$ cat src/rtl/clk_div_prog.sv
// -----------------------------------------------------------------------------
// clk_div_prog -- programmable integer clock divider
//
// Produces a registered, glitch-free divided square wave whose period is
// E = max(cur_n, 1) input clock cycles. The output is high for ceil(E/2)
// cycles and low for floor(E/2) cycles. A new ratio is captured by the load
// strobe. It only takes effect at a period boundary, so a running period is
// never cut short or stretched.
//
// Parameters
//   WIDTH      width of the divide-ratio path and period counter
//   RESET_DIV  divide ratio in effect after reset (1 .. 2^WIDTH-1)
//
// Ports
//   clk        input   single clock, rising edge
//   reset      input   asynchronous active-low reset
//   en         input   run enable (level)
//   div_ratio  input   requested divide ratio N (0 is treated as 1)
//   load       input   one-cycle strobe capturing div_ratio as pending ratio
//   clk_out    output  divided square wave (flop output)
//   tick       output  one-cycle pulse on the first cycle of each period
//   ratio_ack  output  one-cycle pulse when a pending ratio becomes active
// -----------------------------------------------------------------------------
module clk_div_prog #(
    parameter int WIDTH     = 8,
    parameter int RESET_DIV = 2
) (
    input  logic             clk,
    input  logic             reset,
    input  logic             en,
    input  logic [WIDTH-1:0] div_ratio,
    input  logic             load,
    output logic             clk_out,
    output logic             tick,
    output logic             ratio_ack
);

    localparam logic [WIDTH-1:0] RESET_N = WIDTH'(RESET_DIV);
    localparam logic [WIDTH-1:0] ONE_W   = {{(WIDTH-1){1'b0}}, 1'b1};
    localparam logic [WIDTH-1:0] ZERO_W  = {WIDTH{1'b0}};

    // Effective ratio: a programmed 0 behaves like 1.
    function automatic logic [WIDTH-1:0] eff_ratio(input logic [WIDTH-1:0] n);
        return (n == ZERO_W) ? ONE_W : n;
    endfunction

    // Number of high cycles, ceil(e/2); one extra bit so e = 2^WIDTH-1 cannot wrap.
    function automatic logic [WIDTH:0] high_len(input logic [WIDTH-1:0] e);
        return ({1'b0, e} + {{WIDTH{1'b0}}, 1'b1}) >> 1;
    endfunction

    logic [WIDTH-1:0] r_cnt;
    logic [WIDTH-1:0] r_cur_n;
    logic [WIDTH-1:0] r_pend_n;
    logic             r_pend_v;
    logic             r_run;       // previous edge sampled en high
    logic             r_clk_out;
    logic             r_tick;
    logic             r_ratio_ack;

    logic [WIDTH-1:0] w_e;
    logic             w_last;
    logic [WIDTH-1:0] w_cnt_nx;
    logic [WIDTH-1:0] w_cur_nx;
    logic [WIDTH-1:0] w_pend_n_nx;
    logic             w_pend_v_nx;
    logic             w_apply;
    logic             w_clk_nx;
    logic             w_tick_nx;

    // Next-state: counter advance, period boundaries and ratio hand-over.
    always_comb begin
        w_e         = eff_ratio(r_cur_n);
        w_last      = (r_cnt == (w_e - ONE_W));
        w_cnt_nx    = ZERO_W;
        w_cur_nx    = r_cur_n;
        w_pend_n_nx = load ? div_ratio : r_pend_n;
        w_pend_v_nx = r_pend_v;
        w_apply     = 1'b0;
        if (en) begin
            if (!r_run || w_last) begin
                // Period boundary (first enabled edge or wrap): a load seen on
                // this same edge wins over an older pending value.
                w_cnt_nx = ZERO_W;
                if (load) begin
                    w_cur_nx    = div_ratio;
                    w_pend_v_nx = 1'b0;
                    w_apply     = 1'b1;
                end else if (r_pend_v) begin
                    w_cur_nx    = r_pend_n;
                    w_pend_v_nx = 1'b0;
                    w_apply     = 1'b1;
                end else begin
                    w_cur_nx    = r_cur_n;
                end
            end else begin
                w_cnt_nx = r_cnt + ONE_W;
                if (load) begin
                    w_pend_v_nx = 1'b1;
                end else begin
                    w_pend_v_nx = r_pend_v;
                end
            end
        end else begin
            // Idle: a pending ratio applies on the edge after it was loaded;
            // a fresh load re-arms the pending slot instead.
            w_cnt_nx = ZERO_W;
            if (load) begin
                w_pend_v_nx = 1'b1;
            end else if (r_pend_v) begin
                w_cur_nx    = r_pend_n;
                w_pend_v_nx = 1'b0;
                w_apply     = 1'b1;
            end else begin
                w_pend_v_nx = 1'b0;
            end
        end
        // Outputs are derived from the next count and next ratio so that they
        // land in the same flop stage as the counter.
        w_clk_nx  = en && ({1'b0, w_cnt_nx} < high_len(eff_ratio(w_cur_nx)));
        w_tick_nx = en && (w_cnt_nx == ZERO_W);
    end

    // State and output registers with asynchronous active-low reset.
    always_ff @(posedge clk or negedge reset) begin
        if (!reset) begin
            r_cnt       <= ZERO_W;
            r_cur_n     <= RESET_N;
            r_pend_n    <= ZERO_W;
            r_pend_v    <= 1'b0;
            r_run       <= 1'b0;
            r_clk_out   <= 1'b0;
            r_tick      <= 1'b0;
            r_ratio_ack <= 1'b0;
        end else begin
            r_cnt       <= w_cnt_nx;
            r_cur_n     <= w_cur_nx;
            r_pend_n    <= w_pend_n_nx;
            r_pend_v    <= w_pend_v_nx;
            r_run       <= en;
            r_clk_out   <= w_clk_nx;
            r_tick      <= w_tick_nx;
            r_ratio_ack <= w_apply;
        end
    end

    assign clk_out   = r_clk_out;
    assign tick      = r_tick;
    assign ratio_ack = r_ratio_ack;

endmodule

$ cat config.mk
export PLATFORM = ihp-sg13g2
export DESIGN_NAME = clk_div_prog
export DESIGN_NICKNAME = d
export VERILOG_FILES = /design/src/rtl/clk_div_prog.sv
export SDC_FILE = /design/constraint.sdc
export NUM_CORES = 1
export LEC_CHECK = 0
export BUFFER_PORTS_ARGS = -buffer_cell sg13g2_buf_2
export CELL_PAD_IN_SITES_DETAIL_PLACEMENT = 1
export CELL_PAD_IN_SITES_GLOBAL_PLACEMENT = 1
export CORE_ASPECT_RATIO = 1.4
export CORE_MARGIN = 24
export CORE_UTILIZATION = 50
export DETAILED_ROUTE_END_ITERATION = 6
export PLACE_DENSITY_LB_ADDON = 0.1
export SLEW_MARGIN = 20
export SYNTH_ARGS = -nofsm -noshare
export SYNTH_HDL_FRONTEND = slang
export SYNTH_SLANG_ARGS = --single-unit
$ cat constraint.sdc
create_clock -name clk -period 3.95 [get_ports clk]
set_clock_uncertainty 0.2 [all_clocks]
set_input_delay 0.395 -clock clk [delete_from_list [all_inputs] [get_ports clk]]
set_output_delay 0.395 -clock clk [all_outputs]
set_load 0.01 [all_outputs]
==> out/summary.txt, run 1 <==
status: complete, no violations
placed cell count: 302
Required @ worst endpoint: 3.86 ns
Setup CP Type: reg -> reg
hold endpoint: r_pend_n[7]
Yosys reg bits: 29
Ports: 15
slowest CP cell: dfrbpq_1
DRC: 0
Hold Crit Class: reg -> reg
Rows: 27
Tightest Pin Transition: 0.383 ns
top post-synthesis cells by area: dfrbpq_1 (34%), mux2_1 (6.1%), o21ai_1 (5.7%), nor2_1 (4.5%), nand3_1 (3.9%)
final critical-path share of the clock period: 0.727
clock net sink count: 29
Post-Synthesis Cells: 289
routed vias/inst: 6.72
worst slack, placed: 1.12 ns
worst path buffer plus inverter count: 2
r2r setup slk: 1.08 ns
detailed-route via count: 2109
NumNets Final: 325
clk root buf: buf_4
post_cts resized: 0
Hold Path Depth: 2
Starting Density: 0.530
Final Non-Filler Cells: 314
GRT Overall Usage: 0.0664
Die Y-Extent: 156 µm
CTS Buffer Depth: 2
share of cells above drive strength 1: 0.118
number of global-route vias before repair: 2195
setup TNS: 0 ns
post-layout util: 0.547
Overflow after GRT: 0
final setup margin: 1.08 ns
average cell area after synthesis: 14.4 µm²
switching power share of the total: 0.278
initial antenna violation count: 0
crit path capture type: flop
RSZ-0062 raised after global routing: false
Clk pwr share: 0.193
design area: 4290 µm²
Max Fclk: 348 MHz
Arr. time, crit path: 2.78 ns
largest area contributor in the netlist: dfrbpq_1
post-synthesis sequential area ratio: 0.342
register area: 1420 µm²
DRT antenna net count: 0
largest net degree at the start of global routing: 9
slew margin rel.: 0.847
CP max FO: 8
number of fill cells: 567
worst skew pair latency: 0.23 ns
1st-pass router iterations: 5
placed inst area: 4140 µm²
critical path launch point type: flop
Crit Reg-Reg Endpoint: clk_out
synth unique cells: 37
power density cells: 194 nW/µm²
die area: 19500 µm²
Mapped Nets: 301
final count of hold timing violations: 0
H-tree depth: 3
Area Growth Syn to Fin: 3.32%
hold buffers post-CTS: 0
cell chain of the critical path: nand2b_1 -> nor4_2 -> mux2_1 -> xnor2_1 -> nand4_1 -> buf_1 -> mux2_1 -> or3_1 -> nand3_1 -> buf_1 -> o21ai_1 -> a22oi_1 -> nor4_1 -> nor3_1 -> nor2_1
logic gate share of total power: 0.256
routability cong.: 0.489
initial DRC count: 125
mapped cell area: 4150 µm²
clk slew on worst S/H paths: 0.04 ns
Int Pwr: 602 µW
most common cell after layout, fill and taps aside: dfrbpq_1
Syn. warnings: 1
R2R depth: 15
Inserted Diodes: 0
maxcap violations: 0
first-pass GRT wire length: 14400 µm
post-CTS setup buffers: 0
Psw: 232 µW
CTS tree: built
Synth top area share: 0.342
overall die width: 125 µm
HPWL Detailed: 7130 µm
total CTS buffers: 9
WL final: 8910 µm
WL/cell: 28.4 µm
RR Startpoint: r_cur_n[1]
Final Max Tran Viols: 0
min cycle time layout: 2.87 ns
I/O Buffers: 14
Taps Inserted: 0
Worst VDD drop: 1.49 mV
core area: 7840 µm²
final setup fails: 0
multi-input logic area: 2380 µm²
Top Family by Delay on Critical Path: simple AND/OR/NAND/NOR gates
leakage: 0.209 µW
max-fanout violation count: 0
commonest non-fill, non-tap cells in the layout: dfrbpq_1 (29), o21ai_1 (26), nor2_1 (26)
hold path start: r_pend_n[7]
Critical Path Max Stage Delay: 0.23 ns
Seq pwr share: 0.551
tightest hold or removal path, delay by kind of cell, from the launching register on:
family          cells  cell delay [ns]
compound gates      1             0.06
buf+inv             1             0.05
flops               1             0.17
cell families after synthesis:
logic type / Yosys count / synth area share
simple gates: 140 / 0.323
xor+xnor: 16 / 0.0559
buf+inv: 34 / 0.0839
flops: 29 / 0.342
mux: 14 / 0.0612
compound gates: 56 / 0.134
worst max-delay path by stage:
stage | from | to | slack (ns) | cells after the start
floorplan | r_cur_n[2] | clk_out | 1.64 | 17
global placement | r_cur_n[3] | clk_out | 1.17 | 15
detailed placement | r_cur_n[3] | clk_out | 1.12 | 15
CTS | r_cur_n[1] | clk_out | 1.09 | 15
global route | r_cur_n[4] | clk_out | 0.84 | 15
finish | r_cur_n[1] | clk_out | 1.08 | 15
sequential cells by signal, indices dropped and copies added, names as in the netlist:
register / flops
r_cnt: 8
r_cur_n: 8
r_pend_n: 8
clk_out: 1
r_pend_v: 1
r_run: 1
ratio_ack: 1
tick: 1
synth_stat cells (all sizes together):
master	n
or3	4
nor4	7
mux2	14
and3	6
a221oi	2
buf	17
nand3	18
nand2b	12
or4	2
o21ai	26
or2	3
nor2b	4
dfrbpq	29
nor3	10
and4	2
nand4	11
nand3b	4
inv	17
nor2	27
xor2	6
a21o	3
nand2	21
a21oi	16
xnor2	10
and2	9
a22oi	9
stage by stage:
stage          hold WS, ns  total power [µW]
2_1_floorplan       0.0719               633
3_3_place_gp        0.0969               668
3_5_place_dp        0.0963               673
4_1_cts              0.109               834
5_1_grt              0.135               877
6_report             0.112               834
layout make-up:
cell class	count	area share
inverter	17	0.0224
clock inverter	3	0.00381
timing repair buffer	30	0.0567
clock buffer	9	0.0305
sequential	29	0.331
multi-input combinational	226	0.555
power by group through the flow:
stage	registers (µW)	clock network, µW	logic, µW
2_1_floorplan	453	0	180
3_3_place_gp	462	0	206
3_5_place_dp	463	0	210
4_1_cts	459	164	211
5_1_grt	463	178	236
6_report	459	161	213
routing by layer:
layer   vias to the layer above  GRT usage  routed length, µm
Metal1                     1087          -                  -
Metal2                      981      0.188               5220
Metal3                       41     0.0888               3410
Metal4                        0    0.00193                275
Metal5                        -          0                  0
No activity file was read; power rests on OpenSTA's default activity.
==> inputs of run 2 (changes only) <==
--- a/config.mk
+++ b/config.mk
@@ -10,7 +10,7 @@
 export CELL_PAD_IN_SITES_GLOBAL_PLACEMENT = 1
 export CORE_ASPECT_RATIO = 1.4
 export CORE_MARGIN = 24
-export CORE_UTILIZATION = 50
+export CORE_UTILIZATION = 49
 export DETAILED_ROUTE_END_ITERATION = 6
 export PLACE_DENSITY_LB_ADDON = 0.1
 export SLEW_MARGIN = 20
==> constraint.sdc (replaced) <==
create_clock -name clk -period 2.8 [get_ports clk]
set_clock_uncertainty 0.2 [all_clocks]
set_input_delay 0.28 -clock clk [delete_from_list [all_inputs] [get_ports clk]]
set_output_delay 0.28 -clock clk [all_outputs]
set_load 0.01 [all_outputs]
==> out/summary.txt, run 2 (same netlist as run 1, synthesis figures left out) <==
Area Growth Syn to Fin: 7.60%
CP endpoint: clk_out
worst skew pair latency: 0.22 ns (about the same)
leakage: 0.221 µW (+5.7%)
detailed-route via count: 2167 (+2.8%)
Starting Density: 0.504 (-0.0252)
total CTS buffers: 9 (unchanged)
status: complete, no violations
largest net degree at the start of global routing: 9 (unchanged)
Overflow after GRT: 0 (unchanged)
1st-pass router iterations: 6 (+1)
routability cong.: 0.484 (-0.96%)
cell chain of the critical path: or3_2 -> or4_1 -> nand4_1 -> nand3_1 -> nand4_1 -> buf_1 -> mux2_1 -> nand3_1 -> buf_1 -> nand4_1 -> buf_4 -> nor4_1 -> a21oi_2 -> nand3_1 -> o21ai_1 -> nor2_1
Rows: 28 (+3.7%)
overall die width: 126 µm (+0.62%)
power density cells: 266 nW/µm² (+37%)
initial antenna violation count: 0 (unchanged)
CTS Buffer Depth: 2 (unchanged)
clk slew on worst S/H paths: 0.04 ns (about the same)
CP max FO: 8 (unchanged)
min cycle time layout: 2.58 ns (-0.290 ns)
Crit Reg-Reg Endpoint: clk_out
placed inst area: 4190 µm² (+1.3%)
Ports: 15 (unchanged)
r2r setup slk: 0.22 ns (-0.86 ns)
max-fanout violation count: 0 (unchanged)
Required @ worst endpoint: 2.70 ns (-1.16 ns)
Worst Setup SP: r_cur_n[5]
commonest non-fill, non-tap cells in the layout: buf_1 (29), dfrbpq_1 (28), o21ai_1 (26), nor2_1 (26), nand2_1 (19)
final setup margin: 0.216 ns (-0.860 ns)
DRC: 0 (unchanged)
slowest CP cell: dfrbpq_1
Die Y-Extent: 157 µm (+0.70%)
Hold Crit Class: in -> reg
placed cell count: 309 (+2.3%)
R2R depth: 16 (+1)
crit path capture type: flop
Final Non-Filler Cells: 333 (+6.1%)
Worst VDD drop: 2.01 mV (+35%)
design area: 4470 µm² (+4.1%)
worst slack, placed: 0.0288 ns (-1.09 ns)
final setup fails: 0 (unchanged)
CTS tree: built
Arr. time, crit path: 2.48 ns (-0.30 ns)
Tightest Pin Transition: 0.349 ns (-0.0335 ns)
routed vias/inst: 6.51 (-3.1%)
RR Startpoint: r_cur_n[5]
Critical Path Max Stage Delay: 0.25 ns (+0.02 ns)
first-pass GRT wire length: 14700 µm (+2.1%)
NumNets Final: 344 (+5.8%)
Inserted Diodes: 0 (unchanged)
Setup CP Type: reg -> reg
Taps Inserted: 0 (unchanged)
WL final: 8930 µm (+0.25%)
DRT antenna net count: 0 (unchanged)
share of cells above drive strength 1: 0.132 (+0.0143)
slew margin rel.: 0.861 (+0.0133)
final critical-path share of the clock period: 0.923 (+0.195)
clock net sink count: 29 (unchanged)
Final Max Tran Viols: 0 (unchanged)
most common cell after layout, fill and taps aside: buf_1
H-tree depth: 3 (unchanged)
WL/cell: 26.8 µm (-5.5%)
die area: 19700 µm² (+1.3%)
core area: 8230 µm² (+5.0%)
number of global-route vias before repair: 2274 (+3.6%)
final count of hold timing violations: 0 (unchanged)
GRT Overall Usage: 0.0680 (+0.00160)
clk root buf: buf_4
maxcap violations: 0 (unchanged)
Top Registers: r_cnt: 8 flops, r_cur_n: 8 flops, r_pend_n: 8 flops
I/O Buffers: 14 (unchanged)
Max Fclk: 387 MHz (+11%)
initial DRC count: 164 (+31%)
critical path launch point type: flop
HPWL Detailed: 7020 µm (-1.5%)
run 2: stage by stage:
stage	power [µW]	util	hold slack, ns	TNS (ns)
6_report	1190	0.543	0.0346	0
5_1_grt	1260	0.543	0.0138	-0.0162
4_1_cts	1180	0.530	0.0153	0
2_1_floorplan	893	-	0.0719	0
3_3_place_gp	947	0.510	0.0908	0
3_5_place_dp	953	0.510	0.0896	0
run 2: area by class of cell:
type                    count  area [µm²]
fillers                   593        3760
multi-input cells         226        2390
flip-flops and latches     29        1420
repair buffers             49         412
clock buffers               9         131
inverters                  17        96.2
clock inverters             3        16.3
run 2: what timing repair did:
item	in CTS	in global routing
hold buffers	1	1
hold endpoints to repair	1	1
endpoints found under the setup margin	0	1
gates resized for setup	0	5
setup buffers	0	10
run 2: critical path: cells and delay by family, from the launching register on:
family / cells / cell delay, ns
compound gates: 2 / 0.13
buf+inv: 3 / 0.44
flops: 1 / 0.25
mux: 1 / 0.21
simple gates: 10 / 1.23
run 2: metal layers:
layer / GRT usage / vias up / routed length [µm]
Metal4: 0.000482 / 4 / 250
Metal1: - / 1127 / -
Metal2: 0.195 / 988 / 5320
Metal3: 0.0903 / 48 / 3320
Metal5: 0 / - / 44
run 2: report_power, final:
group          switching (µW)  internal [µW]
combinational             186            133
clock                     101            120
sequential               33.3            612
total                     321            865
run 2: worst min-delay path by stage:
stage                 startpoint          end  slack [ns]  cells past startpoint
floorplan            r_pend_n[4]  r_pend_n[4]        0.07                      2
global placement     r_pend_n[7]  r_pend_n[7]        0.09                      2
detailed placement   r_pend_n[7]  r_pend_n[7]        0.09                      2
CTS                        reset  r_pend_n[6]        0.02                      1
global route        div_ratio[7]  r_pend_n[7]        0.01                      3
finish              div_ratio[7]  r_pend_n[7]        0.03                      3
==> inputs of run 3 (changes only) <==
==> constraint.sdc (replaced) <==
create_clock -name clk -period 2.8 [get_ports clk]
set_clock_uncertainty 0.2 [all_clocks]
set_input_delay 0.56 -clock clk [delete_from_list [all_inputs] [get_ports clk]]
set_output_delay 0.56 -clock clk [all_outputs]
set_load 0.01 [all_outputs]
==> out/summary.txt, run 3 (same netlist as run 1, synthesis figures left out) <==
status: complete, no violations
clk slew on worst S/H paths: 0.04 ns (about the same)
detailed-route via count: 2165 (-0.092%)
worst skew pair latency: 0.22 ns (about the same)
Tightest Pin Transition: 0.362 ns (+0.0122 ns)
hold buffers post-CTS: 0 (-1)
clk root buf: buf_4
maxcap violations: 0 (unchanged)
Taps Inserted: 0 (unchanged)
critical path launch point type: flop
initial DRC count: 145 (-12%)
Int Pwr: 873 µW (+0.85%)
DRT antenna net count: 0 (unchanged)
H-tree depth: 3 (unchanged)
largest net degree at the start of global routing: 9 (unchanged)
share of cells above drive strength 1: 0.137 (+0.00518)
1st-pass router iterations: 4 (-2)
slew margin rel.: 0.856 (-0.00485)
final count of hold timing violations: 0 (unchanged)
Ports: 15 (unchanged)
Hold Crit Class: reg -> reg
multi-input logic area: 2400 µm² (+0.23%)
Psw: 323 µW (+0.80%)
min cycle time layout: 2.57 ns (-0.0190 ns)
RR Startpoint: r_cur_n[4]
crit path capture type: flop
NumNets Final: 346 (+0.58%)
Overflow after GRT: 0 (unchanged)
number of global-route vias before repair: 2271 (-0.13%)
HPWL Detailed: 7130 µm (+1.5%)
Die Y-Extent: 157 µm (unchanged)
Final Max Tran Viols: 0 (unchanged)
Clk pwr share: 0.185 (-0.002)
CTS Buffer Depth: 2 (unchanged)
WL final: 8920 µm (-0.12%)
routed vias/inst: 6.46 (-0.69%)
DRC: 0 (unchanged)
final setup fails: 0 (unchanged)
Setup CP Type: reg -> reg
clock net sink count: 29 (unchanged)
placed cell count: 314 (+1.6%)
max-fanout violation count: 0 (unchanged)
Crit Reg-Reg Endpoint: clk_out
GRT Overall Usage: 0.0661 (-0.00192)
routability cong.: 0.488 (+0.72%)
Seq pwr share: 0.535 (-0.009)
Worst VDD drop: 3.31 mV (+65%)
Area Growth Syn to Fin: 8.13%
Top Registers: r_cnt: 8 flops, r_cur_n: 8 flops, r_pend_n: 8 flops
Final Non-Filler Cells: 335 (+0.60%)
Required @ worst endpoint: 2.70 ns (about the same)
Max Fclk: 390 MHz (+0.74%)
Hold Path Depth: 2 (-1)
design area: 4490 µm² (+0.49%)
first-pass GRT wire length: 14400 µm (-2.6%)
RSZ-0062 raised after global routing: false
overall die width: 126 µm (unchanged)
placed inst area: 4230 µm² (+0.82%)
total CTS buffers: 9 (unchanged)
CP max FO: 7 (-1)
register area: 1420 µm² (-0.13%)
Starting Density: 0.504 (unchanged)
most common cell after layout, fill and taps aside: buf_1
final critical-path share of the clock period: 0.916 (-0.00679)
core area: 8230 µm² (unchanged)
initial antenna violation count: 0 (unchanged)
power density cells: 266 nW/µm² (+0.35%)
hold endpoint: r_pend_n[7]
leakage: 0.217 µW (-1.8%)
number of fill cells: 611 (+3.0%)
I/O Buffers: 14 (unchanged)
R2R depth: 15 (-1)
r2r setup slk: 0.23 ns (+0.02 ns)
hold path start: r_pend_n[7]
Rows: 28 (unchanged)
WL/cell: 26.6 µm (-0.72%)
switching power share of the total: 0.270 (about the same)
CTS tree: built
logic gate share of total power: 0.280 (+0.011)
commonest non-fill, non-tap cells in the layout: buf_1 (30), dfrbpq_1 (29), o21ai_1 (26), nor2_1 (26), nand2_1 (19)
setup TNS: 0 ns (unchanged)
Inserted Diodes: 0 (unchanged)
Arr. time, crit path: 2.46 ns (-0.02 ns)
die area: 19700 µm² (unchanged)
==> run 3: power groups by stage <==
stage	clock [µW]	combinational (µW)	sequential (µW)
2_1_floorplan	0	253	639
3_3_place_gp	0	304	644
3_5_place_dp	0	310	645
4_1_cts	228	311	639
5_1_grt	251	375	645
6_report	221	335	640
==> run 3: repair_timing <==
item                       4_1_cts  5_1_grt
resized for setup                0        4
setup endpoints to repair        0        1
setup buffers                    0        9
==> run 3: routing by layer <==
layer	vias up	track usage	routed length, µm
Metal5	-	0	0
Metal4	0	0.000964	256
Metal3	36	0.0866	3330
Metal2	1003	0.191	5330
Metal1	1126	-	-
==> run 3: how the worst max path moves through the flow <==
stage | start | endpoint | slack [ns] | cells after the start
after floorplan | r_cur_n[2] | clk_out | 0.49 | 17
after global placement | r_cur_n[6] | clk_out | 0.17 | 14
after detailed placement | r_cur_n[6] | clk_out | 0.11 | 14
after CTS | r_cur_n[6] | clk_out | 0.09 | 14
after global routing | r_cur_n[3] | clk_out | 0.01 | 16
final | r_cur_n[4] | clk_out | 0.23 | 15
==> run 3: layout make-up <==
| cell class | count | share of cell area |
|---|---|---|
| inverters | 17 | 0.0214 |
| clock buffers | 9 | 0.0291 |
| repair buffers | 51 | 0.0958 |
| multi-input cells | 226 | 0.534 |
| flip-flops and latches | 29 | 0.316 |
| clock inverters | 3 | 0.00364 |
==> run 3: worst max-delay path: stages, from the launching register on <==
cell      delay, ns
dfrbpq_1       0.17
buf_1          0.15
nor4_1         0.24
nor4_1         0.12
xnor2_1        0.12
a21oi_2        0.09
nand4_1        0.13
buf_2          0.12
buf_1          0.12
nand3_1        0.06
nand4_1        0.27
or4_1          0.26
and4_2         0.12
nor4_1         0.14
nor3_1         0.08
nor2_1         0.06
==> run 3: per-stage QoR <==
step | power (µW) | utilization | hold WS [ns] | setup slack [ns]
after floorplan | 893 | - | 0.0719 | 0.487
after global placement | 948 | 0.514 | 0.0871 | 0.173
after detailed placement | 955 | 0.514 | 0.0923 | 0.109
after CTS | 1180 | 0.532 | 0.105 | 0.0868
after global routing | 1270 | 0.545 | 0.126 | 0.0145
final | 1200 | 0.545 | 0.0996 | 0.235
